### src/rtl/seven_seg_capture.sv
// seven_seg_capture
//   Receive side of a multiplexed 7-segment bus. Synchronizes the shared
//   segment lines and active-low anodes, waits for the bus to settle on a
//   single digit, latches that digit's pattern, and decodes it to hex.
// Ports
//   clock, reset_n            : clock and asynchronous active-low reset
//   seg_a..seg_g, seg_dp      : shared segment lines (async to clock)
//   an[NUM_DIGITS]            : active-low digit anodes
//   digit_hex[4*NUM_DIGITS]   : decoded value per digit
//   digit_dp / digit_known    : latched dp, pattern-is-a-hex-glyph flag
//   digit_valid               : digit captured within last TIMEOUT cycles
//   update_strobe/update_index: one-cycle capture pulse and its digit index
//   bus_error                 : one-cycle pulse on entry to >1 anode active
module seven_seg_capture #(
    parameter int unsigned NUM_DIGITS     = 4,
    parameter int unsigned SETTLE         = 4,
    parameter int unsigned TIMEOUT        = 1024,
    parameter bit          SEG_ACTIVE_LOW = 1'b1
) (
    input  logic                      clock,
    input  logic                      reset_n,
    input  logic                      seg_a,
    input  logic                      seg_b,
    input  logic                      seg_c,
    input  logic                      seg_d,
    input  logic                      seg_e,
    input  logic                      seg_f,
    input  logic                      seg_g,
    input  logic                      seg_dp,
    input  logic [NUM_DIGITS-1:0]     an,
    output logic [4*NUM_DIGITS-1:0]   digit_hex,
    output logic [NUM_DIGITS-1:0]     digit_dp,
    output logic [NUM_DIGITS-1:0]     digit_known,
    output logic [NUM_DIGITS-1:0]     digit_valid,
    output logic                      update_strobe,
    output logic [2:0]                update_index,
    output logic                      bus_error
);

    localparam int unsigned CNT_W = $clog2(SETTLE + 1);
    localparam int unsigned TMO_W = $clog2(TIMEOUT);
    localparam int unsigned HEX_W = 4 * NUM_DIGITS;

    localparam logic [CNT_W-1:0] SETTLE_C = CNT_W'(SETTLE);
    localparam logic [TMO_W-1:0] TMO_LOAD = TMO_W'(TIMEOUT - 1);
    // Raw bus level meaning "all segments off"
    localparam logic [7:0]       SEG_OFF  = SEG_ACTIVE_LOW ? 8'hFF : 8'h00;

    localparam logic [2:0] S_IDLE    = 3'd0;
    localparam logic [2:0] S_SETTLE  = 3'd1;
    localparam logic [2:0] S_CAPTURE = 3'd2;
    localparam logic [2:0] S_HOLD    = 3'd3;
    localparam logic [2:0] S_MULTI   = 3'd4;

    // Decode an active-high {g..a} pattern to {known, hex}
    function automatic logic [4:0] decode(input logic [6:0] p);
        logic [4:0] r;
        case (p)
            7'h3F:   r = {1'b1, 4'h0};
            7'h06:   r = {1'b1, 4'h1};
            7'h5B:   r = {1'b1, 4'h2};
            7'h4F:   r = {1'b1, 4'h3};
            7'h66:   r = {1'b1, 4'h4};
            7'h6D:   r = {1'b1, 4'h5};
            7'h7D:   r = {1'b1, 4'h6};
            7'h07:   r = {1'b1, 4'h7};
            7'h7F:   r = {1'b1, 4'h8};
            7'h6F:   r = {1'b1, 4'h9};
            7'h77:   r = {1'b1, 4'hA};
            7'h7C:   r = {1'b1, 4'hB};
            7'h39:   r = {1'b1, 4'hC};
            7'h5E:   r = {1'b1, 4'hD};
            7'h79:   r = {1'b1, 4'hE};
            7'h71:   r = {1'b1, 4'hF};
            default: r = 5'd0;
        endcase
        return r;
    endfunction

    logic [7:0]            seg_raw;
    logic [7:0]            seg_s1_q, seg_s2_q, seg_prev_q;
    logic [NUM_DIGITS-1:0] an_s1_q, an_s2_q, an_prev_q;
    logic [CNT_W-1:0]      cnt_q, cnt_d;
    logic [2:0]            state_q, state_d;
    logic [NUM_DIGITS-1:0] an_cur_q, an_cur_d;

    logic [7:0]            seg_n;
    logic [NUM_DIGITS-1:0] low;
    logic                  none_low, single_low, changed, stable_done, capture;
    logic [2:0]            idx;
    logic [4:0]            dec;

    logic [HEX_W-1:0]      hex_q, hex_d;
    logic [NUM_DIGITS-1:0] dp_q, dp_d, known_q, known_d, valid_q, valid_d;
    logic [TMO_W-1:0]      tmo_q [NUM_DIGITS];
    logic [TMO_W-1:0]      tmo_d [NUM_DIGITS];
    logic                  strobe_q, berr_q;
    logic [2:0]            index_q;

    assign seg_raw = {seg_dp, seg_g, seg_f, seg_e, seg_d, seg_c, seg_b, seg_a};

    // Normalized active-high {dp, g..a} from the synchronized bus
    assign seg_n = SEG_ACTIVE_LOW ? ~seg_s2_q : seg_s2_q;
    assign dec   = decode(seg_n[6:0]);

    // Anode classification
    assign low        = ~an_s2_q;
    assign none_low   = (low == '0);
    assign single_low = !none_low && ((low & (low - NUM_DIGITS'(1))) == '0);

    always_comb begin
        idx = 3'd0;
        for (int unsigned i = 0; i < NUM_DIGITS; i++) begin
            if (low[i]) idx = 3'(i);
        end
    end

    // Stability counter over the whole synchronized bus
    assign changed     = (an_s2_q != an_prev_q) || (seg_s2_q != seg_prev_q);
    assign cnt_d       = changed ? '0 : ((cnt_q == SETTLE_C) ? cnt_q : cnt_q + CNT_W'(1));
    assign stable_done = (cnt_d == SETTLE_C);

    // Next-state logic
    always_comb begin
        state_d  = state_q;
        an_cur_d = an_cur_q;
        case (state_q)
            S_IDLE: begin
                if (single_low) begin
                    state_d  = S_SETTLE;
                    an_cur_d = an_s2_q;
                end else if (!none_low) begin
                    state_d = S_MULTI;
                end
            end
            S_SETTLE, S_HOLD: begin
                if (an_s2_q != an_cur_q) begin
                    if (none_low) begin
                        state_d = S_IDLE;
                    end else if (single_low) begin
                        state_d  = S_SETTLE;
                        an_cur_d = an_s2_q;
                    end else begin
                        state_d = S_MULTI;
                    end
                end else if (state_q == S_SETTLE && stable_done) begin
                    state_d = S_CAPTURE;
                end
            end
            S_CAPTURE: state_d = S_HOLD;
            S_MULTI: begin
                if (none_low) begin
                    state_d = S_IDLE;
                end else if (single_low) begin
                    state_d  = S_SETTLE;
                    an_cur_d = an_s2_q;
                end
            end
            default: state_d = S_IDLE;
        endcase
    end

    // Capture is registered on the edge that enters CAPTURE
    assign capture = (state_d == S_CAPTURE);

    // Per-digit latch and timeout; a capture overrides a simultaneous expiry
    always_comb begin
        hex_d   = hex_q;
        dp_d    = dp_q;
        known_d = known_q;
        valid_d = valid_q;
        tmo_d   = tmo_q;
        for (int unsigned i = 0; i < NUM_DIGITS; i++) begin
            if (capture && idx == 3'(i)) begin
                hex_d[4*i +: 4] = dec[3:0];
                known_d[i]      = dec[4];
                dp_d[i]         = seg_n[7];
                tmo_d[i]        = TMO_LOAD;
                valid_d[i]      = 1'b1;
            end else begin
                tmo_d[i]   = (tmo_q[i] != '0) ? tmo_q[i] - TMO_W'(1) : '0;
                valid_d[i] = (tmo_d[i] != '0);
            end
        end
    end

    always_ff @(posedge clock or negedge reset_n) begin
        if (!reset_n) begin
            seg_s1_q   <= SEG_OFF;
            seg_s2_q   <= SEG_OFF;
            seg_prev_q <= SEG_OFF;
            an_s1_q    <= '1;
            an_s2_q    <= '1;
            an_prev_q  <= '1;
            cnt_q      <= '0;
            state_q    <= S_IDLE;
            an_cur_q   <= '1;
            hex_q      <= '0;
            dp_q       <= '0;
            known_q    <= '0;
            valid_q    <= '0;
            for (int unsigned i = 0; i < NUM_DIGITS; i++) tmo_q[i] <= '0;
            strobe_q   <= 1'b0;
            index_q    <= 3'd0;
            berr_q     <= 1'b0;
        end else begin
            seg_s1_q   <= seg_raw;
            seg_s2_q   <= seg_s1_q;
            seg_prev_q <= seg_s2_q;
            an_s1_q    <= an;
            an_s2_q    <= an_s1_q;
            an_prev_q  <= an_s2_q;
            cnt_q      <= cnt_d;
            state_q    <= state_d;
            an_cur_q   <= an_cur_d;
            hex_q      <= hex_d;
            dp_q       <= dp_d;
            known_q    <= known_d;
            valid_q    <= valid_d;
            tmo_q      <= tmo_d;
            strobe_q   <= capture;
            index_q    <= capture ? idx : 3'd0;
            berr_q     <= (state_d == S_MULTI) && (state_q != S_MULTI);
        end
    end

    assign digit_hex     = hex_q;
    assign digit_dp      = dp_q;
    assign digit_known   = known_q;
    assign digit_valid   = valid_q;
    assign update_strobe = strobe_q;
    assign update_index  = index_q;
    assign bus_error     = berr_q;

endmodule

### config.mk
export PLATFORM = asap7
export DESIGN_NAME = seven_seg_capture
export DESIGN_NICKNAME = d
export VERILOG_FILES = /design/src/rtl/seven_seg_capture.sv
export SDC_FILE = /design/constraint.sdc
export NUM_CORES = 1
export LEC_CHECK = 0
export BUFFER_PORTS_ARGS = -buffer_cell BUFx2_ASAP7_75t_R
export CORE_ASPECT_RATIO = 2
export CORE_UTILIZATION = 50
export CORNER = BC
export CTS_BUF_LIST = BUFx8_ASAP7_75t_R
export CTS_CLUSTER_SIZE = 24
export DETAILED_ROUTE_END_ITERATION = 8
export GPL_TIMING_DRIVEN = 0
export PLACE_DENSITY_LB_ADDON = 0.15
export SETUP_SLACK_MARGIN = 2.0
export SYNTH_ARGS = -nofsm -noshare
export SYNTH_HDL_FRONTEND = slang
export SYNTH_SLANG_ARGS = --single-unit
### constraint.sdc
# times in ps, capacitances in fF
create_clock -name clock -period 345 [get_ports clock]
set_clock_uncertainty 20 [all_clocks]
set_input_delay 17.25 -clock clock [delete_from_list [all_inputs] [get_ports clock]]
set_output_delay 17.25 -clock clock [all_outputs]
set_load 1 [all_outputs]
# Word-level counts from Yosys, hierarchy flattened
# Index checks and enable logic that the tools add are counted.
dict set report word_totals {
  ram_bits 0
  inputBits 14
  latchBits 0
  word_cells 126
  romBits 0
  reg_bits 119
  memories 0
}
dict set report classes {
  n_bitwise 3
  mux 32
  div 0
  n_lt_le_gt_ge 0
  n_eq_ne 32
  n_mul 0
  reduce_logical 24
  n_addsub 6
  n_shift 0
}
# op count
set ops {}
lappend ops {{$eq A7 B7 Y1 const B} 12}
lappend ops {{$mux W10} 8}
lappend ops {{$pmux W5 S16} 1}
lappend ops {{$reduce_bool A10 Y1} 8}
lappend ops {{$sub A10 B1 Y10 const B} 4}
lappend ops {{$mux W3} 13}
lappend ops {{$eq A3 B2 Y1 const B} 5}
lappend ops {{$eq A7 B3 Y1 const B} 2}
lappend ops {{$eq A7 B6 Y1 const B} 2}
lappend ops {{$eq A3 B3 Y1 const B} 4}
lappend ops {{$mux W4} 3}
lappend ops {{$pmux W3 S4} 1}
lappend ops {{$pmux W4 S3} 1}
lappend ops {{$logic_not A4 Y1} 2}
lappend ops {{$ne A4 B4 Y1} 2}
lappend ops {{$ne A8 B8 Y1} 1}
lappend ops {{$not A8 Y8} 1}
lappend ops {{$logic_and A1 B1 Y1} 7}
lappend ops {{$eq A3 B1 Y1 const B} 2}
lappend ops {{$logic_not A3 Y1} 2}
lappend ops {{$mux W1} 5}
lappend ops {{$and A4 B4 Y4} 1}
lappend ops {{$not A4 Y4} 1}
lappend ops {{$sub A4 B1 Y4 const B} 1}
lappend ops {{other kinds (8)} 8}

# Depth between registers and ports, before layout
# Gate-level depths: netlist (run 1).
dict set report logic_depth {
  depth_word 12
  depth_mapped 10
  mapped_depth_nobuf 6
}

# Worst setup path before layout (run 1)
# OpenSTA, ideal clock, no wires.
dict set report synth_path {
  path_kind {register to register}
  start {register an_s2_q[1]}
  end {register hex_q[12] (netlist: digit_hex[12])}
  setup_time_ps 14.6
  t_arrival_ps 233.3
  stages_incl_launch_ff 11
  slack_ps 77.0
  n_path_buf 4
  period_less_slack_ps 268.0
  path_cell_list {DFFASRHQNx1 -> BUFx6f -> XOR2x2 -> OR4x1 -> OR3x1 -> BUFx6f -> OR5x1 -> BUFx6f -> BUFx12f -> NAND2x1 -> OA21x2}
}
dict set report synth_via {
  elab_chain_cells 11
  word_cells_on_any_way 28
  cone_classes {add/sub: 1; eq/ne: 5; mux: 13; bitwise: 2; reduce/logical: 7}
}
# element line_no
set synth_lines {}
lappend synth_lines {{start: declaration} 82} ;# logic [NUM_DIGITS-1:0] an_s1_q, an_s2_q, an_prev_q;
lappend synth_lines {{start signal: assignment} 211} ;# an_s2_q <= an_s1_q;
lappend synth_lines {{$not A4 Y4} 107} ;# assign low = ~an_s2_q;
lappend synth_lines {{$sub A4 B1 Y4} 109} ;# assign single_low = !none_low && ((low & (low - NUM_DIGITS'(1))) == '0);
lappend synth_lines {{$and A4 B4 Y4} 109}
lappend synth_lines {{$logic_not A4 Y1} 109}
lappend synth_lines {{$logic_and A1 B1 Y1} 109}
lappend synth_lines {{$mux W3} 140} ;# end else if (single_low) begin
lappend synth_lines {{$mux W3} 138} ;# if (none_low) begin
lappend synth_lines {{$mux W3} 137} ;# if (an_s2_q != an_cur_q) begin
lappend synth_lines {{$pmux W3 S4} 127} ;# case (state_q)
lappend synth_lines {{$eq A3 B2 Y1} 164} ;# assign capture = (state_d == S_CAPTURE);
lappend synth_lines {{$logic_and A1 B1 Y1 (*)} 174} ;# if (capture && idx == 3'(i)) begin
lappend synth_lines {{end signal: assignment} 198} ;# hex_q <= '0;
lappend synth_lines {{end signal: assignment} 216} ;# hex_q <= hex_d;
lappend synth_lines {{end: declaration} 93} ;# logic [HEX_W-1:0] hex_q, hex_d;
# Every way passes the cells marked *; elsewhere a longest branch is shown, timed or not.
# A chain may end at the register's enable or synchronous reset.

# Final worst setup path (run 1)
dict set report layout_path {
  start {register an_s2_q[1]}
  end {register hex_q[14] (netlist: digit_hex[14])}
}
# Same word-level chain as after synthesis.

==> flow_metrics.py, run 1 <==
metrics = {
    "run_status": {
        "run_status": "completed",
    },
    "detailed_routing": {
        "m3RoutedLength_um": 873,
        "wl_per_cell_um": 1.57,
        "drc": 0,
        "detailroute.wirelength.m4_um": 78,
        "drt_iter0_drc": 125,
        "drt_pre_antenna_iters": 4,
        "wirelength_m2_um": 435,
        "routed_via_density": 5.89,
        "routed-via-count": 5360,
        "final_antenna_net_count": 0,
        "drt-total-wl_um": 1430,
    },
    "synth": {
        "syn_area_per_cell_um2": 0.158,
        "yosys.area.top_type_share_pct": 54.9,
        "synth_seq_area_share_pct": 54.9,
        "ys_seq_elements": 118,
        "synth_most_common_cell": "DFFASRHQNx1_ASAP7_75t_R",
        "synth_top_cell_by_area": "DFFASRHQNx1_ASAP7_75t_R",
        "synth_ff_type": "DFFASRHQNx1_ASAP7_75t_R",
        "synth.top_cells.by_area": "DFFASRHQNx1_ASAP7_75t_R 55%, XOR2x2_ASAP7_75t_R 5.1%, NAND2x1_ASAP7_75t_R 4.8%, INVx1_ASAP7_75t_R 4.4%, OA21x2_ASAP7_75t_R 4.0%",
        "synth_commonest_cells": "118 x DFFASRHQNx1_ASAP7_75t_R, 82 x INVx1_ASAP7_75t_R, 45 x NAND2x1_ASAP7_75t_R",
        "synthCells": 517,
        "netlist_area_um2": 81.5,
        "ys.warnings.count": 1,
        "netlist_cell_types": 34,
        "synthArstFlopShare_pct": 100,
    },
    "timing": {
        "hold_viol": 0,
        "max_freq_ghz": 3.45,
        "tns_ps": 0,
        "setup-violations-final": 0,
        "maxSlewHeadroom_pct": 65.5,
        "period_needed_ps": 290,
        "worstMarginPinSlew_ps": 110,
        "final_min_period_over_clock_period_pct": 83.9,
        "grt_setup_unrepaired": "no",
        "slew_viol_final": 0,
    },
    "clock_network": {
        "number_of_buffers_inserted_to_repair_setup_after_cts": 0,
        "cts.reportedPaths.clkPinSlew_ps": 12,
        "cts_tree": "built",
        "cts_max_path_buffers": 2,
        "cts_root_buf": "BUFx8_ASAP7_75t_R",
        "tritoncts.num_buffers": 17,
        "cts_hold_buf": 65,
        "clkLatencyLatePin_ps": 49,
        "clock_tree.htree_level_count": 4,
        "post_cts_resize_count": 0,
        "cts.sinks": 118,
    },
    "floorplan": {
        "core.rowCount": 66,
        "die_w_um": 11.0,
        "fp.dieArea_um2": 221,
        "core_area_um2": 160,
        "initial_core_util_pct": 51.0,
        "ios": 47,
        "die_height_um": 20.1,
    },
    "final_layout": {
        "final_net_count": 779,
        "syn_to_final_growth_pct": 26.7,
        "filler_cell_count": 868,
        "n_antenna_cell": 0,
        "drive_above_1_share_pct": 33.8,
        "final_area_um2": 103,
    },
    "critical_path": {
        "cp.required_ps": 358,
        "start_kind": "register",
        "worstSetupStartpoint": "an_s2_q[1]",
        "cp.arrival_ps": 302,
        "worst_setup_path_end_kind": "register",
        "critical_path_class": "register to register",
        "critical_path_peak_fanout": 10,
        "r2r_start": "an_s2_q[1]",
        "r2r_slack_ps": 55,
    },
    "grt": {
        "via_count_of_the_first_global_routing_pass": 5222,
        "gr-total-overflow": 0,
        "grt_first_pass_wirelength_um": 2350,
        "grt_usage_pct": 8.17,
        "grt_max_degree": 47,
    },
    "place": {
        "post_place_cell_area_um2": 94.4,
        "gp_congestion": 0.525,
        "dp.final_hpwl_um": 1030,
        "port_buffers": 45,
    },
    "power_and_ir_drop": {
        "power-per-cell-area_nw_per_um2": 9000,
        "p_leak_nw": 52.5,
        "vdd_ir_drop_max_v": 0.00371,
        "total_power_mw": 0.928,
    },
    "worst_hold_path": {
        "hold_path_class": "primary input to async pin",
    },
    "job": {
        "max_cap_violations": 0,
    },
}
path summary, 6_finish.rpt:
kind | end | cells after the start
setup / recovery | digit_hex[14] | 10
hold / removal | digit_valid[0] | 6
setup reg to reg | digit_hex[14] | 10
hold reg to reg | seg_s2_q[5] | 1
max in group asynchronous | an_s1_q[2] | 7
min in group clock | seg_s1_q[2] | 6
registers in the layout (all words and copies together) (netlist names):
name / flops
update_index: 2
an_s2_q: 4
bus_error: 1
update_strobe: 1
digit_known: 4
state_q: 3
cnt_q: 3
seg_s2_q: 8
an_prev_q: 4
an_s1_q: 4
digit_dp: 4
seg_prev_q: 8
tmo_q: 40
digit_hex: 16
seg_s1_q: 8
an_cur_q: 4
digit_valid: 4
worst max-delay path, cell delays in order, from the launching register on:
cell                     delay [ps]
DFFASRHQNx1_ASAP7_75t_R          42
BUFx6f_ASAP7_75t_R               19
XOR2x2_ASAP7_75t_R               20
OR4x1_ASAP7_75t_R                31
OR3x1_ASAP7_75t_R                24
BUFx6f_ASAP7_75t_R               16
OR5x1_ASAP7_75t_R                37
BUFx6f_ASAP7_75t_R               19
BUFx12f_ASAP7_75t_R              16
NAND2x1_ASAP7_75t_R               8
OA21x2_ASAP7_75t_R               17
area by class of cell:
type / count / area, um2 / share of cell area (%)
tie: 119 / 5.21 / 5.04
clock inverter: 15 / 1.11 / 1.07
tap: 132 / 3.85 / 3.73
timing repair buffer: 112 / 8.68 / 8.41
clock buffer: 17 / 2.97 / 2.88
buffer: 22 / 2.32 / 2.25
multi-input combinational: 290 / 30.6 / 29.6
inverter: 85 / 3.76 / 3.65
sequential: 118 / 44.7 / 43.4
cells in the final DEF (no fill, tap or decap), drive strengths merged, types with 7 or more instances in the layout:
master       n
AND2        15
AND3        23
AND4        14
AO21        31
BUF        151
DFFASRHQN  118
INV        100
NAND2       45
NOR2         7
OA21        32
OAI21       22
OR2          9
OR3         19
OR4          7
TIEHI      118
XNOR2        8
XOR2        26
cells by family after synthesis:
kind of cell	after synthesis	synth area share [%]
adders and majority gates	1	0.161
xor gates and xnor gates	34	6.69
other	2	0.107
buffers and inverters	107	7.46
and+or+nand+nor	152	17.3
AOI/OAI and AO/OA	103	13.4
DFF	118	54.9
layer usage:
| metal | part of all wire [%] | vias up | track usage (%) |
|---|---|---|---|
| M1 | - | 2070 | - |
| M2 | 30 | 3021 | 13.9 |
| M3 | 61 | 222 | 20.0 |
| M4 | 5.4 | 47 | 2.14 |
| M5 | 3.1 | 0 | 3.17 |
| M6 | 0 | 0 | 0 |
| M7 | 0 | - | 0 |
power by group:
group	internal, mW	switching, mW	leakage [nW]
Combinational	0.0535	0.0584	36.6
Clock	0.242	0.218	3.34
Sequential	0.346	0.0101	12.6
Total	0.641	0.287	52.5
through the flow:
| stage | hold WS, ps | setup slack, ps | std cells | utilization [%] |
|---|---|---|---|---|
| floorplan | -28.5 | 77.0 | 634 | - |
| global placement | -1.72 | 61.2 | 811 | 58.7 |
| detailed placement | -1.63 | 59.6 | 813 | 59.1 |
| CTS | 4.76 | 56.3 | 910 | 64.6 |
| global route | 5.95 | 48.9 | 910 | 64.6 |
| finish | 6.16 | 55.4 | 910 | 64.6 |
Power figures use the tool's default switching activity.
==> run 2: changes to the inputs <==
- ABC_AREA: default -> 1
- clock period: 345 -> 300 ps (I/O delays scaled with it)
==> run 2 against run 1 <==
First-iteration DRC count down 34%. Sequential share of layout area down 5.2 points. Register-to-register slack worse by 39 ps. Die area up 14%. Synthesized cell count up 22%. Worst hold slack worse by 0.44 ps. Clock-buffer cell count unchanged. Power up 16%. Flip-flop and latch count unchanged. Clock power up 15%. Critical endpoint is now digit_hex[1]. Sequential power up 13%.
==> flow_metrics.py, run 2 <==
metrics = {
    "final_layout": {
        "syn_to_final_growth_pct": 24.3,
        "n_antenna_cell": 0,
        "final_area_um2": 117,
        "number_of_flip_flops_under_the_largest_register_name": 40,
        "drive_above_1_share_pct": 27.3,
        "filler_cell_count": 982,
        "top_register": "tmo_q",
        "most-common-layout-cells": "118 x DFFASRHQNx1_ASAP7_75t_R, 118 x TIEHIx1_ASAP7_75t_R, 116 x BUFx2_ASAP7_75t_R",
        "layout.core_utilization_pct": 63.3,
        "final_net_count": 901,
    },
    "power_and_ir_drop": {
        "power.switching_mw": 0.346,
        "share_comb_of_total_power_pct": 13.8,
        "vdd_ir_drop_max_v": 0.00342,
        "internal_power_mw": 0.736,
        "clockPowerShare_pct": 48.8,
        "sw_share_pct": 32.0,
        "power-per-cell-area_nw_per_um2": 9210,
        "p_leak_nw": 61.4,
        "seq_power_share_pct": 37.4,
    },
    "timing": {
        "grt_setup_unrepaired": "no",
        "slew_viol_final": 0,
        "setup-violations-final": 0,
        "hold_viol": 0,
        "max_freq_ghz": 3.53,
        "final_min_period_over_clock_period_pct": 94.6,
        "timing.final.ws_setup_ps": 16.3,
        "worstMarginPinSlew_ps": 122,
        "maxSlewHeadroom_pct": 61.8,
        "period_needed_ps": 284,
    },
    "detailed_routing": {
        "wl_per_cell_um": 1.55,
        "drc": 0,
        "drt_iter0_drc": 82,
        "drt-total-wl_um": 1620,
        "wirelength_m2_um": 500,
        "highest-signal-layer": "M5",
        "drt_pre_antenna_iters": 3,
        "routed_via_density": 5.64,
        "routed-via-count": 5872,
        "final_antenna_net_count": 0,
        "m3RoutedLength_um": 1000,
        "detailroute.wirelength.m4_um": 77,
    },
    "synth": {
        "yosys.area.top_type_share_pct": 47.4,
        "synth_seq_area_share_pct": 47.4,
        "synth_ff_type": "DFFASRHQNx1_ASAP7_75t_R",
        "syn_area_per_cell_um2": 0.150,
        "synth_top_cell_by_area": "DFFASRHQNx1_ASAP7_75t_R",
        "ys_seq_elements": 118,
        "synth.top_cells.by_area": "DFFASRHQNx1_ASAP7_75t_R 47%, NAND2x1_ASAP7_75t_R 11%, OAI21x1_ASAP7_75t_R 6.4%, NAND3x1_ASAP7_75t_R 6.3%, INVx1_ASAP7_75t_R 4.5%",
        "synth_most_common_cell": "DFFASRHQNx1_ASAP7_75t_R",
        "ys.warnings.count": 1,
        "synth_commonest_cells": "118 x DFFASRHQNx1_ASAP7_75t_R, 115 x NAND2x1_ASAP7_75t_R, 98 x INVx1_ASAP7_75t_R",
        "netlist_area_um2": 94.5,
        "synthCells": 630,
        "netlist_cell_types": 28,
        "synthArstFlopShare_pct": 100,
    },
    "critical_path": {
        "worst_setup_path_end_kind": "register",
        "worstSetupStartpoint": "an_s2_q[3]",
        "cp.required_ps": 312,
        "critical_path_peak_fanout": 10,
        "cp.arrival_ps": 296,
        "r2r_start": "an_s2_q[3]",
        "critical_path_class": "register to register",
        "start_kind": "register",
    },
    "grt": {
        "grt_max_degree": 50,
        "gr-total-overflow": 0,
        "grt_first_pass_wirelength_um": 2740,
        "via_count_of_the_first_global_routing_pass": 6101,
        "grt_usage_pct": 8.44,
    },
    "floorplan": {
        "core_area_um2": 185,
        "ios": 47,
        "initial_core_util_pct": 51.0,
        "die_height_um": 21.4,
        "core.rowCount": 71,
        "die_w_um": 11.7,
        "fp.dieArea_um2": 251,
    },
    "clock_network": {
        "cts.reportedPaths.clkPinSlew_ps": 12,
        "cts.sinks": 118,
        "clock_tree.htree_level_count": 4,
        "cts_root_buf": "BUFx8_ASAP7_75t_R",
        "cts_max_path_buffers": 2,
        "tritoncts.num_buffers": 17,
        "clkLatencyLatePin_ps": 47,
        "cts_tree": "built",
    },
    "worst_hold_path": {
        "hold_path_startpoint": "seg_dp",
        "hold_path_class": "primary input to register",
    },
    "place": {
        "dp.final_hpwl_um": 1200,
        "gp_congestion": 0.562,
        "post_place_cell_area_um2": 108,
        "dp_slack_ps": -0.112,
        "port_buffers": 45,
    },
    "run_status": {
        "run_status": "completed",
    },
    "job": {
        "max_cap_violations": 0,
    },
}
[run 2: metrics by stage]
stage	cells	power, mW	setup TNS [ps]	hold slack (ps)
after floorplan	747	0.511	0	-30.8
after global placement	934	0.536	0	-3.94
after detailed placement	936	0.541	-0.112	-3.87
after CTS	1037	1.09	0	2.70
after global routing	1042	1.12	0	2.97
final	1042	1.08	0	5.73
[run 2: repair_timing]
item,4_1_cts,5_1_grt
setup buffers,4,5
setup endpoints to repair,16,27
hold endpoints to repair,72,0
pin swaps,1,2
hold buffers,65,0
gates resized for setup,0,1
[run 2: cells by family after synthesis]
group,share of synthesized area [%]
compound gates,10.5
xor+xnor,5.94
fa+ha+maj,0.139
buf+inv,7.59
flops,47.4
other cells,0.0926
simple gates,28.4
[run 2: layout make-up]
cell class	count	area [um2]	area share, %
plain buffers	23	2.84	2.42
clock buffers	17	2.97	2.53
clock inverters	15	1.09	0.932
inverters	99	4.34	3.70
multi-input cells	388	42.5	36.2
flip-flops and latches	118	44.7	38.1
well taps	142	4.14	3.53
tie cells	119	5.21	4.43
repair buffers	121	9.58	8.16
[run 2: worst max-delay path, stage by stage (launching register included)]
cell and delay (ps):
DFFASRHQNx1_ASAP7_75t_R 43, BUFx6f_ASAP7_75t_R 17, XNOR2x2_ASAP7_75t_R 25, NAND2x1_ASAP7_75t_R 8
NOR2x1_ASAP7_75t_R 13, NAND2x1_ASAP7_75t_R 21, NAND2x1_ASAP7_75t_R 15, OAI21x1_ASAP7_75t_R 11
INVx1_ASAP7_75t_R 9, OAI21x1_ASAP7_75t_R 11, INVx1_ASAP7_75t_R 15, NAND2x2_ASAP7_75t_R 15
BUFx6f_ASAP7_75t_R 20, OAI21x1_ASAP7_75t_R 9, NAND2x1_ASAP7_75t_R 12
[run 2: final timing paths]
check | end | slack [ps] | cells after the start
max | digit_hex[1] | 16 | 14
min | seg_s1_q[7] | 6 | 6
max reg2reg | digit_hex[1] | 16 | 14
min reg2reg | seg_s2_q[6] | 10 | 1
max in group asynchronous | seg_prev_q[1] | 189 | 5
min in group asynchronous | tmo_q[25] | 8 | 6
[run 2: routing by layer]
metal	track usage (%)	up-vias
M1	-	2359
M2	14.7	3295
M3	20.8	180
M4	2.29	38
M5	2.64	0
M6	0	0
M7	0	-
[run 2: power by group through the flow]
stage	Clock, mW	Combinational (mW)	Sequential, mW
6_report	0.528	0.149	0.404
3_3_place_gp	0	0.122	0.414
5_1_grt	0.556	0.156	0.405
4_1_cts	0.535	0.148	0.405
3_5_place_dp	0	0.128	0.413
2_1_floorplan	0	0.0986	0.412
==> run 3: changes to the inputs <==
==> constraint.sdc (replaced) <==
# times in ps, capacitances in fF
create_clock -name clock -period 300 [get_ports clock]
set_clock_uncertainty 20 [all_clocks]
set_input_delay 0 -clock clock [delete_from_list [all_inputs] [get_ports clock]]
set_output_delay 0 -clock clock [all_outputs]
set_load 1 [all_outputs]
==> run 3 against run 2 <==
Clock-buffer cell count stayed put. Worst hold slack worse by 3.3 ps. Design area is 0.99% higher. Sequential power hardly changed. Register-to-register slack hardly changed. Clock power hardly changed. Combinational power is 3% higher. Maximum frequency hardly changed. Power is 0.60% higher. Die area stayed put.
==> flow_metrics.py, run 3 (synthesis gave the netlist of run 2 again) <==
metrics = {
    "critical_path": {
        "worst_setup_path_end_kind": "register",
        "worst_path_largest_cell_delay_ps": 43,
        "start_kind": "register",
        "critical_path_class": "register to register",
        "critical_path_peak_fanout": 10,
        "family_with_the_most_delay_on_the_worst_path": "simple AND/OR/NAND/NOR gates",
        "cp.required_ps": 312,
        "path_common_cell": "NAND2x1_ASAP7_75t_R",
        "critical-path-slowest-cell": "DFFASRHQNx1_ASAP7_75t_R",
        "cp.arrival_ps": 296,
        "path_cells": "BUFx6f -> XNOR2x2 -> NAND2x1 -> NOR2x1 -> NAND2x1 -> NAND2x1 -> OAI21x1 -> INVx1 -> OAI21x1 -> INVx1 -> NAND2x2 -> BUFx6f -> OAI21x1 -> NAND2x1",
        "critPathBufInv": 4,
    },
    "power_and_ir_drop": {
        "p_leak_nw": 62.0,
        "vdd_ir_drop_max_v": 0.00344,
        "power-per-cell-area_nw_per_um2": 9170,
        "sw_share_pct": 32.0,
        "seq_power_share_pct": 37.2,
        "share_comb_of_total_power_pct": 14.1,
        "clockPowerShare_pct": 48.7,
        "total_power_mw": 1.09,
        "power.switching_mw": 0.348,
        "internal_power_mw": 0.739,
    },
    "timing": {
        "max_freq_ghz": 3.52,
        "final_min_period_over_clock_period_pct": 94.6,
        "maxSlewHeadroom_pct": 56.1,
        "grt_setup_unrepaired": "no",
        "worstMarginPinSlew_ps": 140,
        "hold-worst-slack_ps": 2.45,
        "setup-violations-final": 0,
        "period_needed_ps": 284,
        "slew_viol_final": 0,
        "hold_viol": 0,
        "tns_ps": 0,
    },
    "floorplan": {
        "die_height_um": 21.4,
        "ios": 47,
        "core_area_um2": 185,
        "core.rowCount": 71,
        "die_w_um": 11.7,
        "fp.dieArea_um2": 251,
        "initial_core_util_pct": 51.0,
    },
    "detailed_routing": {
        "drc": 0,
        "drt_pre_antenna_iters": 4,
        "routed_via_density": 5.63,
        "wl_per_cell_um": 1.56,
        "final_antenna_net_count": 0,
        "drt-total-wl_um": 1650,
        "routed-via-count": 5958,
        "drt_iter0_drc": 103,
    },
    "grt": {
        "grt_first_pass_wirelength_um": 2790,
        "gr-total-overflow": 0,
        "via_count_of_the_first_global_routing_pass": 6162,
        "grt_max_degree": 50,
        "grt_usage_pct": 8.60,
    },
    "run_status": {
        "run_status": "completed",
    },
    "final_layout": {
        "most_common_cell_after_layout_fill_and_taps_aside": "BUFx2_ASAP7_75t_R",
        "n_antenna_cell": 0,
        "syn_to_final_growth_pct": 25.5,
        "most-common-layout-cells": "132 x BUFx2_ASAP7_75t_R, 118 x DFFASRHQNx1_ASAP7_75t_R, 118 x TIEHIx1_ASAP7_75t_R",
        "drive_above_1_share_pct": 28.6,
        "number_of_flip_flops_under_the_largest_register_name": 40,
        "final_net_count": 917,
        "top_register": "tmo_q",
    },
    "clock_network": {
        "clkLatencyLatePin_ps": 48,
        "cts_max_path_buffers": 2,
        "cts_root_buf": "BUFx8_ASAP7_75t_R",
        "clock_tree.htree_level_count": 4,
        "cts.sinks": 118,
        "cts.reportedPaths.clkPinSlew_ps": 12,
        "cts_tree": "built",
        "tritoncts.num_buffers": 17,
    },
    "place": {
        "port_buffers": 45,
        "dp.final_hpwl_um": 1200,
        "gp_congestion": 0.562,
    },
    "worst_hold_path": {
        "hold_path_class": "primary input to register",
    },
    "job": {
        "max_cap_violations": 0,
    },
}
[run 3: cell types whose count changed in the layout (fill, tap and decap cells not counted)]
cell               delta
BUFx2_ASAP7_75t_R    +16
[run 3: final timing paths]
path / cells after the start / slack (ps) / from / end
max: 14 / 16 / an_s2_q[3] / digit_hex[1]
min: 7 / 2 / an[0] / an_s1_q[0]
max reg2reg: 14 / 16 / an_s2_q[3] / digit_hex[1]
min reg2reg: 1 / 10 / seg_s1_q[7] / seg_s2_q[7]
max in group asynchronous: 7 / 148 / reset_n / seg_s1_q[5]
min in group asynchronous: 6 / 9 / reset_n / tmo_q[26]
[run 3: layout make-up]
type	count	area, um2
Multi-Input combinational cell	388	42.5
Tap cell	142	4.14
Tie cell	119	5.21
Clock inverter	15	1.09
Buffer	23	2.84
Timing Repair Buffer	137	10.7
Sequential cell	118	44.7
Clock buffer	17	2.97
Fill cell	995	66.7
Inverter	99	4.34
[run 3: power groups by stage]
stage               combinational [mW]  clock [mW]  sequential [mW]
detailed placement               0.128           0            0.413
global placement                 0.122           0            0.414
floorplan                       0.0986           0            0.412
CTS                              0.152       0.535            0.405
global route                     0.162       0.556            0.405
finish                           0.154       0.529            0.404
[run 3: through the flow]
stage          util [%]  std cells  worst slack [ps]  cell area (um2)
2_1_floorplan         -        747              19.0             99.6
3_3_place_gp       57.7        934              2.11              107
3_5_place_dp       58.1        936            -0.112              108
4_1_cts            63.7       1053              7.57              118
5_1_grt            64.0       1058              3.79              119
6_report           64.0       1058              16.3              119
[run 3: repair_timing]
action | 4_1_cts | 5_1_grt
endpoints found under the setup margin | 16 | 25
setup buffers | 4 | 5
hold buffers | 81 | 0
pin swaps | 1 | 2
hold endpoints to repair | 130 | 0
resized for setup | 0 | 1
[run 3: routing by layer]
metal / GRT usage [%] / routed length [um]
M2: 15.1 / 504
M3: 21.0 / 1020
M4: 2.34 / 88
M5: 2.74 / 39
M6: 0 / 0
M7: 0 / 0
[run 3: worst reg2reg max path: stages (launching register included)]
cell,delay [ps]
DFFASRHQNx1_ASAP7_75t_R,43
BUFx6f_ASAP7_75t_R,17
XNOR2x2_ASAP7_75t_R,25
NAND2x1_ASAP7_75t_R,8
NOR2x1_ASAP7_75t_R,13
NAND2x1_ASAP7_75t_R,22
NAND2x1_ASAP7_75t_R,15
OAI21x1_ASAP7_75t_R,11
INVx1_ASAP7_75t_R,9
OAI21x1_ASAP7_75t_R,11
INVx1_ASAP7_75t_R,15
NAND2x2_ASAP7_75t_R,16
BUFx6f_ASAP7_75t_R,20
OAI21x1_ASAP7_75t_R,12
NAND2x1_ASAP7_75t_R,12
